==> config.mk <==
export PLATFORM = ihp-sg13g2
export DESIGN_NAME = unpool_stream
export DESIGN_NICKNAME = d
export VERILOG_FILES = /design/src/rtl/unpool_stream.sv
export SDC_FILE = /design/constraint.sdc
export NUM_CORES = 1
export LEC_CHECK = 0
export BUFFER_PORTS_ARGS = -buffer_cell sg13g2_buf_4
export CAP_MARGIN = 5
export CORE_ASPECT_RATIO = 1.4
export CORE_MARGIN = 18
export CORE_UTILIZATION = 23
export CTS_BUF_LIST = sg13g2_buf_4 sg13g2_buf_8
export CTS_CLUSTER_DIAMETER = 40
export DETAILED_ROUTE_END_ITERATION = 12
export MAX_ROUTING_LAYER = Metal4
export PLACE_DENSITY = 0.48
export SKIP_LAST_GASP = 1
export SLEW_MARGIN = 20
export SYNTH_ARGS = -nofsm -noshare
export SYNTH_HDL_FRONTEND = slang
export SYNTH_SLANG_ARGS = --single-unit
==> constraint.sdc <==
create_clock -name clk -period 1.7 [get_ports clk]
set_input_delay 0.17 -clock clk [delete_from_list [all_inputs] [get_ports clk]]
set_output_delay 0.17 -clock clk [all_outputs]
set_load 0.05 [all_outputs]
==> src/rtl/unpool_stream.sv <==
// unpool_stream: streaming 2-D unpooling; each pooled pixel becomes a STRIDE x STRIDE output block, raster order.
// Optional macro MAX_UNPOOL_IDX_EN: max-unpooling with a stored argmax index (default: nearest-neighbour).
module unpool_stream #(
  parameter  int unsigned BUF_WIDTH = 26,
  parameter  int unsigned MAP_SIZE  = 32,
  parameter  int unsigned STRIDE    = 2,
  localparam int unsigned IDX_W     = $clog2(STRIDE * STRIDE)
) (
  input  logic                 clk,
  input  logic                 rst,
  input  logic                 start,
  output logic                 busy,
  input  logic                 in_valid,
  output logic                 in_ready,
  input  logic [BUF_WIDTH-1:0] in_data,
  input  logic [IDX_W-1:0]     in_idx,
  output logic                 out_valid,
  input  logic                 out_ready,
  output logic [BUF_WIDTH-1:0] out_data,
  output logic                 out_last,
  output logic                 done
);

  localparam int unsigned NPIX = MAP_SIZE / STRIDE;
  localparam int unsigned CW   = (NPIX > 1) ? $clog2(NPIX) : 1;
  localparam int unsigned HW   = $clog2(STRIDE);
`ifdef MAX_UNPOOL_IDX_EN
  localparam int unsigned ENT_W = IDX_W + BUF_WIDTH;
`else
  localparam int unsigned ENT_W = BUF_WIDTH;
`endif

  typedef enum logic [1:0] {IDLE, ROW_FILL, ROW_REPLAY, DRAIN} state_t;

  state_t               state;
  logic [HW-1:0]        hx;
  logic [HW-1:0]        ry;
  logic [CW-1:0]        col;
  logic [CW-1:0]        prow;
  logic [ENT_W-1:0]     lbuf [NPIX];

  logic                 free_c;
  logic                 take_c;
  logic                 emit_c;
  logic                 hx_end_c;
  logic                 col_end_c;
  logic                 ry_end_c;
  logic                 prow_end_c;
  logic                 last_pix_c;
  logic [ENT_W-1:0]     src_c;
  logic [BUF_WIDTH-1:0] pix_c;

  assign free_c   = !out_valid || out_ready;
  assign in_ready = (state == ROW_FILL) && (hx == '0) && free_c;
  assign take_c   = in_ready && in_valid;

  // The fill row takes a new pixel at hx==0 and repeats it from the line buffer for hx>0.
  assign emit_c = take_c ||
                  (free_c && (((state == ROW_FILL) && (hx != '0)) || (state == ROW_REPLAY)));

  assign hx_end_c   = (hx == HW'(STRIDE - 1));
  assign col_end_c  = (col == CW'(NPIX - 1));
  assign ry_end_c   = (ry == HW'(STRIDE - 1));
  assign prow_end_c = (prow == CW'(NPIX - 1));
  assign last_pix_c = (state == ROW_REPLAY) && ry_end_c && prow_end_c && col_end_c && hx_end_c;

`ifdef MAX_UNPOOL_IDX_EN
  assign src_c = take_c ? {in_idx, in_data} : lbuf[col];

  // Only the argmax position of each block carries the value.
  always_comb begin
    pix_c = '0;
    if (src_c[ENT_W-1 -: IDX_W] == IDX_W'(ry * STRIDE + hx))
      pix_c = src_c[BUF_WIDTH-1:0];
  end
`else
  logic unused_idx;

  assign unused_idx = ^in_idx;
  assign src_c      = take_c ? in_data : lbuf[col];
  assign pix_c      = src_c;
`endif

  always_ff @(posedge clk) begin
    if (take_c)
      lbuf[col] <= src_c;
  end

  always_ff @(posedge clk or posedge rst) begin
    if (rst) begin
      state     <= IDLE;
      busy      <= 1'b0;
      done      <= 1'b0;
      out_valid <= 1'b0;
      out_data  <= '0;
      out_last  <= 1'b0;
      hx        <= '0;
      ry        <= '0;
      col       <= '0;
      prow      <= '0;
    end else begin
      done <= 1'b0;

      // Output register reloads whenever its slot is free (back-to-back without a bubble).
      if (free_c) begin
        out_valid <= emit_c;
        out_last  <= emit_c && last_pix_c;
        if (emit_c)
          out_data <= pix_c;
      end

      case (state)
        IDLE: begin
          if (start) begin
            state <= ROW_FILL;
            busy  <= 1'b1;
          end
        end

        ROW_FILL, ROW_REPLAY: begin
          if (emit_c) begin
            if (!hx_end_c) begin
              hx <= hx + HW'(1);
            end else begin
              hx <= '0;
              if (!col_end_c) begin
                col <= col + CW'(1);
              end else begin
                col <= '0;
                if (state == ROW_FILL) begin
                  state <= ROW_REPLAY;
                  ry    <= HW'(1);
                end else if (!ry_end_c) begin
                  ry <= ry + HW'(1);
                end else begin
                  ry <= '0;
                  if (prow_end_c) begin
                    prow  <= '0;
                    state <= DRAIN;
                  end else begin
                    prow  <= prow + CW'(1);
                    state <= ROW_FILL;
                  end
                end
              end
            end
          end
        end

        DRAIN: begin
          if (out_valid && out_ready) begin
            state <= IDLE;
            busy  <= 1'b0;
            done  <= 1'b1;
          end
        end

        default: state <= IDLE;
      endcase
    end
  end

endmodule

==> results.tsv, run 1 <==
metric	value	unit
Startpoint Class	input pin	
worst path cell trace	dlygate4sd3_1, buf_4, nand2b_1, buf_1, and3_1, nand4_1, buf_4, buf_1, o21ai_1	
Main synth FF type	sg13g2_dfrbpq_1	
sequential fraction of design power	53.6	%
FF+latch count, synth	458	
effective utilization at floorplan	23.1	%
combined area of the multi-input logic cells	14000	sq um
half-perimeter wire length after detailed placement	60800	um
number of clock sinks	458	
grt ovf	0	
share of the cycle needed by the critical path after routing	95.5	%
vias in the first global route	14400	
antenna violations before repair	0	
count of filler cells inserted in the layout	11000	
worst reg2reg endpoint	lbuf[14][3]	
share of final-layout standard cells stronger than drive strength 1	14.8	%
# rows	128	
pin count of the biggest net entering global routing	17	
total area of sequential cells	22400	sq um
clock share of power	19.9	%
number of setup violations in the final report	0	
sequential share of the synthesized area	58.0	%
type of the setup path with the least slack	input pin to flip-flop	
post-layout instance area	46300	sq um
leading cell type by number of instances after synthesis	sg13g2_dfrbpq_1	
Critical Path End Type	flip-flop	
H-tree lvl count	4	
number of instances in the synthesized netlist	1490	
worst-case vdd ir drop	13.5	mV
CP Launch Point	out_ready	
top cells by area, synth	sg13g2_dfrbpq_1 58%, sg13g2_mux2_1 19%, sg13g2_mux4_1 8.7%, sg13g2_o21ai_1 1.5%, sg13g2_nand2_1 1.4%	
worst r2r path cells	8	
ratio of total power to cell area	880	nW/um^2
Mapped Area	38700	sq um
count of final hold-check violations	0	
Max Slew Vio Count	0	
cell type with the largest total area after synthesis	sg13g2_dfrbpq_1	
final routed DRC violation total	0	
synth cell count leaders	458 x sg13g2_dfrbpq_1, 396 x sg13g2_mux2_1, 88 x sg13g2_mux4_1	
boundary pin count	64	
average detailed-routed wire length per instance	37.2	um
outcome	finished, violations left	
# diodes	0	
placeable core region	167000	sq um
Static Leakage	7860	nW
number of I/O port buffers	61	
required time worst endpoint	1.92	ns
clock-pin slew on the worst setup and hold paths	0.03	ns
Maximum Capacitance Violations	0	
worst setup slack after layout	0.0759	ns
worst reg2reg startpoint	state[0]	
capture endpoint of the worst hold path	lbuf[15][2]	
Sw Ratio	23.3	%
via count	13000	
max_slew headroom	77.0	%
area share of the largest cell type after synthesis	58.0	%
final weighted congestion in routability-driven placement	0.557	
count of different cell masters after synthesis	35	
kind of cell with the highest combined delay on the critical path	buffers and inverters	
Final #Nets	2187	
clock buffers created by TritonCTS	90	
post-placement cell area	43000	sq um
Tightest Hold Check Type	input pin to flip-flop	
Tapcells	0	
Max clock buf depth	3	
total wire length after detailed routing	82000	um
Post-Place Worst Slack	-0.0661	ns
start point of the worst min-delay path	in_data[2]	
TritonCTS clock tree	built	
data arrival time at the worst-slack endpoint	1.84	ns
DR iter-0 viols	450	
global-route wire length before repair	120000	um
Register-to-Register Setup Slack	0.12	ns
post-route minimum period	1.62	ns
pins over their fanout limit	1	
Pre-Repair DR Iteration Count	4	
portion of total power attributed to combinational logic	26.6	%
Setup Total Neg Slack	0	ns
library cell contributing the largest single delay on the critical path	sg13g2_dlygate4sd3_1	
die footprint	199000	sq um
clock root cell	sg13g2_buf_8	
Buf/Inv on CP	5	
yosys synthesis warning count	1	
net load switching power	9.50	mW
drt via density	5.89	
highest cell delay on the worst timing path	0.35	ns
DRT antenna net count	0	
utilization after layout	27.6	%
Tot GR Track Use	7.34	%
setup skew after layout	0.0107	ns
per-instance average area after synthesis	26.0	sq um
Max Clock Freq	616	MHz
transition time at the pin with the least slew margin	0.576	ns
unrepaired setup endpoints after global routing	false	
highest fanout seen on the critical path	8	
Vert. Die Dim	521	um
layout overhead on the synthesized area	19.7	%
cell count of the worst hold path	2	
Horiz. Die Dim	383	um
violations in the final reports	fanout limit	
internal power component	31.2	mW
clock latency reported for the late side of the worst-skew pair	0.36	ns
[what timing repair did]
item	in CTS	in global routing
setup endpoints to repair	21	46
setup buffers	0	11
hold endpoints to repair	95	2
hold buffers	21	2
pin swaps	0	4
resized for setup	1	4
[state kept, by name, summed over array words and instances (netlist names)]
register,flops
out_data,26
done,1
hx,1
prow,4
busy,1
state,2
col,4
lbuf,416
out_valid,1
ry,1
out_last,1
[power groups by stage]
| stage | sequential (mW) | clock, mW | combinational [mW] |
|---|---|---|---|
| CTS | 21.9 | 8.20 | 11.0 |
| detailed placement | 22.0 | 0 | 10.9 |
| global route | 22.2 | 8.65 | 11.7 |
| floorplan | 21.9 | 0 | 7.54 |
| global placement | 21.9 | 0 | 10.9 |
| finish | 21.8 | 8.10 | 10.8 |
[worst max-delay path by stage]
stage,endpoint,cells past startpoint
2_1_floorplan,lbuf[15][10],8
3_3_place_gp,lbuf[4][15],5
3_5_place_dp,lbuf[4][15],5
4_1_cts,lbuf[3][2],8
5_1_grt,lbuf[10][8],7
6_report,lbuf[10][8],9
[cells in the final DEF, fill, tap and decap left out, drive strengths merged, types with 16 or more instances in the layout]
master	Yosys	routed
dfrbpq	458	458
tiehi	1	416
buf	172	415
mux2	396	396
mux4	88	88
nand2	80	80
o21ai	63	63
nor2	55	55
inv	7	39
a22oi	38	38
dlygate4sd3	0	23
nand3	22	22
nor3	22	22
a221oi	16	16
[final cells by class]
class / count / share of cell area (%)
clock buffer: 109 / 5.55
inverter: 7 / 0.0823
clock inverter: 32 / 0.568
timing repair buffer: 329 / 8.57
multi-input combinational: 852 / 30.2
tie: 416 / 6.52
sequential: 458 / 48.5
[per-stage QoR]
| stage | total power [mW] | std cells | hold WS, ns |
|---|---|---|---|
| 2_1_floorplan | 29.4 | 1905 | 0.260 |
| 3_3_place_gp | 32.8 | 2028 | 0.272 |
| 3_5_place_dp | 32.9 | 2028 | 0.276 |
| 4_1_cts | 41.1 | 2190 | 0.0117 |
| 5_1_grt | 42.5 | 2203 | 0.0126 |
| 6_report | 40.7 | 2203 | 0.0505 |
[kinds of logic after synthesis]
group / share of synthesized area, %
muxes: 27.2
DFF: 58.0
and+or+nand+nor: 5.10
buffers and inverters: 5.81
AOI/OAI and AO/OA: 3.45
xor gates and xnor gates: 0.375
other: 0.0188
[layer usage]
layer | vias to the layer above | global-route usage (%) | wire length, um
Metal5 | - | - | 0
Metal4 | 0 | 0 | 569
Metal3 | 94 | 8.18 | 34600
Metal2 | 6055 | 13.6 | 46900
Metal1 | 6824 | - | -
Power figures use the tool's default switching activity.
==> inputs of run 2 (changes only) <==
BUFFER_PORTS_ARGS = -buffer_cell sg13g2_buf_2   (was -buffer_cell sg13g2_buf_4)
CELL_PAD_IN_SITES_DETAIL_PLACEMENT = 2   (was unset)
CELL_PAD_IN_SITES_GLOBAL_PLACEMENT = 2   (was unset)
PLACE_DENSITY = 0.56   (was 0.48)
==> run 2 against run 1 <==
Largest cell class unchanged. The run still ends with fanout limit unresolved. Worst hold slack hardly changed. Die area stayed put. Cell count is 1.8% higher. Wire length is 10% higher. Sequential power barely moved. Power is 2.7% higher.
==> results.tsv, run 2 (synthesis gave the netlist of run 1 again) <==
metric	value	unit	change
outcome	finished, violations left		unchanged
violations in the final reports	fanout limit		unchanged
Startpoint Class	input pin		unchanged
Max Slew Vio Count	0		unchanged
Max clock buf depth	3		unchanged
post-route minimum period	1.59	ns	was 1.62 ns
routed length on Metal4	574	um	was 569 um
effective utilization at floorplan	23.1	%	unchanged
clock root cell	sg13g2_buf_8		unchanged
share of final-layout standard cells stronger than drive strength 1	16.2	%	was 14.8%
average detailed-routed wire length per instance	40.4	um	was 37.2 um
most repeated library cell on the critical path	sg13g2_buf_4		
Horiz. Die Dim	383	um	unchanged
transition time at the pin with the least slew margin	0.418	ns	was 0.576 ns
global-route wire length before repair	131000	um	was 120000 um
number of clock sinks	458		unchanged
required time worst endpoint	1.97	ns	was 1.92 ns
total wire length after detailed routing	90500	um	was 82000 um
Pre-Repair DR Iteration Count	4		unchanged
H-tree lvl count	4		unchanged
via count	13200		was 13000
grt ovf	0		unchanged
TritonCTS clock tree	built		unchanged
Final #Nets	2205		was 2187
Vert. Die Dim	521	um	unchanged
type of the setup path with the least slack	input pin to flip-flop		unchanged
boundary pin count	64		unchanged
clock buffers created by TritonCTS	105		was 90
worst setup slack after layout	0.111	ns	was 0.0759 ns
highest cell delay on the worst timing path	0.35	ns	about the same
half-perimeter wire length after detailed placement	66800	um	was 60800 um
pins over their fanout limit	2		was 1
share of the cycle needed by the critical path after routing	93.5	%	was 95.5%
max_slew headroom	83.3	%	was 77.0%
routed length on Metal3	37000	um	was 34600 um
count of final hold-check violations	0		unchanged
highest fanout seen on the critical path	8		unchanged
Critical Path End Type	flip-flop		unchanged
Setup Total Neg Slack	0	ns	unchanged
data arrival time at the worst-slack endpoint	1.86	ns	was 1.84 ns
most flop-heavy register	lbuf		unchanged
ratio of total power to cell area	901	nW/um^2	was 880 nW/um^2
placeable core region	167000	sq um	unchanged
count of filler cells inserted in the layout	11300		was 11000
largest registers	lbuf x416, out_data x26		unchanged
Max Clock Freq	629	MHz	was 616 MHz
Static Leakage	7790	nW	was 7860 nW
clock latency reported for the late side of the worst-skew pair	0.39	ns	was 0.36 ns
DR iter-0 viols	419		was 450
library cell contributing the largest single delay on the critical path	sg13g2_dlygate4sd3_1		unchanged
vias in the first global route	15300		was 14400
layout overhead on the synthesized area	20.0	%	was 19.7%
flip-flop count of the largest register, all copies and words added	416		unchanged
number of setup violations in the final report	0		unchanged
Post-Place Worst Slack	0.0669	ns	was -0.0661 ns
final weighted congestion in routability-driven placement	0.553		was 0.557
clock-pin slew on the worst setup and hold paths	0.03	ns	about the same
antenna violations before repair	0		unchanged
Tightest Hold Check Type	input pin to flip-flop		unchanged
Tapcells	0		unchanged
die footprint	199000	sq um	unchanged
commonest non-fill, non-tap cells in the layout	458 x sg13g2_dfrbpq_1, 416 x sg13g2_tiehi, 396 x sg13g2_mux2_1		unchanged
setup skew after layout	0.0179	ns	was 0.0107 ns
drt via density	5.90		was 5.89
number of I/O port buffers	61		unchanged
Maximum Capacitance Violations	0		unchanged
top metal layer carrying routed signals	Metal4		unchanged
Tot GR Track Use	8.13	%	was 7.34%
pin count of the biggest net entering global routing	17		unchanged
worst-case vdd ir drop	14.8	mV	was 13.5 mV
# rows	128		unchanged
Metal2 WL	53000	um	was 46900 um
final routed DRC violation total	0		unchanged
most common library cell in the layout ignoring fill and taps	sg13g2_dfrbpq_1		unchanged
worst path cell trace	dlygate4sd3_1, buf_2, nand2b_1, nand4_1, buf_4, nor3_2, nand2_2, buf_4, buf_4, mux2_1		was dlygate4sd3_1, buf_4, nand2b_1, buf_1, and3_1, nand4_1, buf_4, buf_1, o21ai_1
DRT antenna net count	0		unchanged
[run 2: timing repair]
action                     4_1_cts  5_1_grt
hold endpoints to repair        47       14
hold buffers                    16        5
setup buffers                    0        6
setup endpoints to repair        0       23
resized for setup                0        1
[run 2: path summary, 6_finish.rpt]
| kind | start | end | slack (ns) | cells past startpoint |
|---|---|---|---|---|
| max | out_ready | lbuf[8][14] | 0.11 | 10 |
| min | in_data[2] | lbuf[11][2] | 0.05 | 2 |
| max reg2reg | state[0] | lbuf[8][14] | 0.13 | 8 |
| min reg2reg | lbuf[2][15] | lbuf[2][15] | 0.28 | 2 |
| max in group asynchronous | rst | out_data[10] | 1.04 | 4 |
| min in group asynchronous | rst | out_last | 0.24 | 2 |
[run 2: report_power, final]
group	switching, mW	internal [mW]
registers	1.47	20.3
clock network	3.60	5.64
logic	4.91	5.86
total	9.98	31.8
[run 2: worst max-delay path, delay by kind of cell]
kind,cells,cell delay [ns]
buffers and inverters,5,0.87
multiplexers,1,0.15
AND/OR/NAND/NOR,4,0.64
[run 2: routing by layer]
metal / global-route usage [%] / vias to the layer above
Metal1: - / 6897
Metal2: 15.4 / 6287
Metal4: 0.0377 / 0
Metal3: 8.80 / 53
Metal5: - / -
[run 2: layout make-up]
| cell class | instances | area [sq um] | area share, % |
|---|---|---|---|
| Sequential cell | 458 | 22400 | 48.3 |
| Multi-Input combinational cell | 852 | 14000 | 30.1 |
| Timing Repair Buffer | 332 | 3530 | 7.61 |
| Tie cell | 416 | 3020 | 6.50 |
| Clock buffer | 127 | 3000 | 6.45 |
| Clock inverter | 49 | 396 | 0.852 |
| Inverter | 7 | 38.1 | 0.0821 |
| Antenna cell | 1 | 5.44 | 0.0117 |
[run 2: metrics by stage]
| stage | area [sq um] | utilization, % | std cells | power (mW) | hold WS, ns |
|---|---|---|---|---|---|
| 5_1_grt | 46400 | 27.7 | 2241 | 43.7 | 0.000975 |
| 3_5_place_dp | 42600 | 25.4 | 2038 | 32.9 | 0.282 |
| 6_report | 46400 | 27.7 | 2242 | 41.8 | 0.0502 |
| 4_1_cts | 46300 | 27.6 | 2230 | 42.3 | 0.00607 |
| 3_3_place_gp | 42600 | 25.4 | 2038 | 32.6 | 0.270 |
| 2_1_floorplan | 41700 | - | 1905 | 29.4 | 0.260 |
==> inputs of run 3 (changes only) <==
PLACE_DENSITY = 0.58   (was 0.56)
clock period = 1.35 ns   (was 1.7 ns; I/O delays follow)
==> run 3 against run 2 <==
The run ends with fanout limit, setup timing unresolved. Power grew 31%. Largest power group unchanged. Highest routed layer unchanged. Global-route usage up 0.15 points. Worst hold slack gained 0.035 ns. Via count increased by 2.7%. Utilization is 2.3 points higher.
==> results.tsv, run 3 (synthesis gave the netlist of run 1 again) <==
metric	value	unit	change
setup skew after layout	0.0148	ns	was 0.0179 ns
sequential fraction of design power	50.1	%	was 52.1%
highest fanout seen on the critical path	7		was 8
number of setup violations in the final report	169		was 0
max_slew headroom	91.4	%	was 83.3%
most flop-heavy register	lbuf		unchanged
vias in the first global route	15600		was 15300
number of clock sinks	458		unchanged
final weighted congestion in routability-driven placement	0.557		was 0.553
Tightest Hold Check Type	input pin to flip-flop		unchanged
boundary pin count	64		unchanged
die footprint	199000	sq um	unchanged
TritonCTS clock tree	built		unchanged
worst hold margin	0.0848	ns	was 0.0502 ns
commonest non-fill, non-tap cells in the layout	453 x sg13g2_dfrbpq_1, 416 x sg13g2_tiehi, 396 x sg13g2_mux2_1		was 458 x sg13g2_dfrbpq_1, 416 x sg13g2_tiehi, 396 x sg13g2_mux2_1
clock root cell	sg13g2_buf_8		unchanged
worst path cell trace	nor2b_2, nand4_1, buf_8, buf_1, buf_8, or3_1, buf_8, buf_2, mux2_1		was dlygate4sd3_1, buf_2, nand2b_1, nand4_1, buf_4, nor3_2, nand2_2, buf_4, buf_4, mux2_1
portion of total power attributed to combinational logic	27.8	%	was 25.8%
worst setup slack after layout	-0.0969	ns	was 0.111 ns
data arrival time at the worst-slack endpoint	1.71	ns	was 1.86 ns
grt ovf	0		unchanged
H-tree lvl count	4		unchanged
worst-case vdd ir drop	26.5	mV	was 14.8 mV
Static Leakage	7670	nW	was 7790 nW
share of final-layout standard cells stronger than drive strength 1	20.9	%	was 16.2%
drt via density	5.85		was 5.90
half-perimeter wire length after detailed placement	68000	um	was 66800 um
total wire length after detailed routing	92300	um	was 90500 um
post-route minimum period	1.45	ns	
Setup Total Neg Slack	-4.10	ns	was 0 ns
count of final hold-check violations	0		unchanged
library cell contributing the largest single delay on the critical path	sg13g2_dfrbpq_2		was sg13g2_dlygate4sd3_1
highest cell delay on the worst timing path	0.18	ns	was 0.35 ns
Tapcells	0		unchanged
Max clock buf depth	3		unchanged
Tot GR Track Use	8.28	%	was 8.13%
number of I/O port buffers	61		unchanged
Max Slew Vio Count	0		unchanged
violations in the final reports	fanout limit, setup timing		was fanout limit
type of the setup path with the least slack	flip-flop to flip-flop		was input pin to flip-flop
placeable core region	167000	sq um	unchanged
Horiz. Die Dim	383	um	unchanged
average detailed-routed wire length per instance	39.7	um	was 40.4 um
# rows	128		unchanged
net load switching power	13.0	mW	was 9.98 mW
clock share of power	22.2	%	was 22.1%
flip-flop count of the largest register, all copies and words added	416		unchanged
Sw Ratio	23.6	%	was 23.9%
internal power component	41.9	mW	was 31.8 mW
required time worst endpoint	1.61	ns	was 1.97 ns
DR iter-0 viols	528		was 419
global-route wire length before repair	134000	um	was 131000 um
outcome	finished, violations left		unchanged
Vert. Die Dim	521	um	unchanged
share of the cycle needed by the critical path after routing	107	%	
unrepaired setup endpoints after global routing	true		
antenna violations before repair	1		was 0
clock-pin slew on the worst setup and hold paths	0.03	ns	about the same
largest registers	lbuf x416, out_data x26		unchanged
Pre-Repair DR Iteration Count	4		unchanged
final routed DRC violation total	0		unchanged
ratio of total power to cell area	1090	nW/um^2	was 901 nW/um^2
most common library cell in the layout ignoring fill and taps	sg13g2_dfrbpq_1		unchanged
Max Clock Freq	691	MHz	
Critical Path End Type	flip-flop		unchanged
layout overhead on the synthesized area	30.1	%	was 20.0%
transition time at the pin with the least slew margin	0.217	ns	was 0.418 ns
clock latency reported for the late side of the worst-skew pair	0.39	ns	about the same
Final #Nets	2286		was 2205
effective utilization at floorplan	23.1	%	unchanged
Maximum Capacitance Violations	0		unchanged
pin count of the biggest net entering global routing	17		unchanged
DRT antenna net count	0		unchanged
via count	13600		was 13200
pins over their fanout limit	1		was 2
most repeated library cell on the critical path	sg13g2_buf_8		was sg13g2_buf_4
Startpoint Class	flip-flop		was input pin
clock buffers created by TritonCTS	106		was 105
==> run 3: cell type report <==
| cell class | count | area (sq um) |
|---|---|---|
| diodes | 1 | 5.44 |
| clock buffers | 137 | 3230 |
| clock inverters | 41 | 330 |
| fillers | 11100 | 117000 |
| inverters | 7 | 38.1 |
| multi-input cells | 852 | 14100 |
| flip-flops and latches | 458 | 22400 |
| tie cells | 416 | 3020 |
| repair buffers | 412 | 7200 |
==> run 3: worst paths after layout <==
check                           depth (start not counted)  slack [ns]          from           end
worst max register to register                          9        -0.1      state[0]    lbuf[7][4]
worst min-delay path                                    4        0.08   in_data[10]  out_data[10]
max in group asynchronous                               4        0.89           rst            ry
min in group asynchronous                               2        0.13           rst   out_data[1]
worst max-delay path                                    9        -0.1      state[0]    lbuf[7][4]
worst min register to register                          2        0.29  lbuf[10][19]  lbuf[10][19]
==> run 3: power by group through the flow <==
stage	Sequential, mW	Combinational, mW	Clock [mW]
floorplan	27.5	9.49	0
global placement	27.6	14.6	0
detailed placement	27.8	14.8	0
CTS	27.6	15.2	12.3
global route	28.0	16.4	12.9
finish	27.5	15.2	12.2
==> run 3: stage by stage <==
step	instances	setup slack (ns)	utilization (%)	total power [mW]	cell area [sq um]
after floorplan	1905	0.00766	-	37.0	41700
after global placement	2079	-0.115	26.5	42.2	44300
after detailed placement	2079	-0.147	26.5	42.6	44300
after CTS	2292	-0.0733	29.4	55.1	49200
after global routing	2324	-0.190	30.1	57.3	50300
final	2324	-0.0969	30.1	54.9	50300
==> run 3: metal layers <==
| metal | global-route usage [%] | up-vias | wire length [um] |
|---|---|---|---|
| Metal1 | - | 7079 | - |
| Metal2 | 15.7 | 6462 | 54500 |
| Metal3 | 8.96 | 55 | 37400 |
| Metal4 | 0 | 0 | 368 |
| Metal5 | - | - | 0 |
==> run 3: worst max-delay path: cells and delay by family, from the launching register on <==
| family | cells | cell delay [ns] |
|---|---|---|
| buf+inv | 5 | 0.55 |
| flops | 1 | 0.18 |
| mux | 1 | 0.16 |
| simple gates | 3 | 0.44 |
==> run 3: what timing repair did <==
action	CTS	global route
hold endpoints to repair	106	11
hold buffers	22	5
setup endpoints to repair	335	429
pin swaps	9	16
setup buffers	13	28
gates resized for setup	83	96
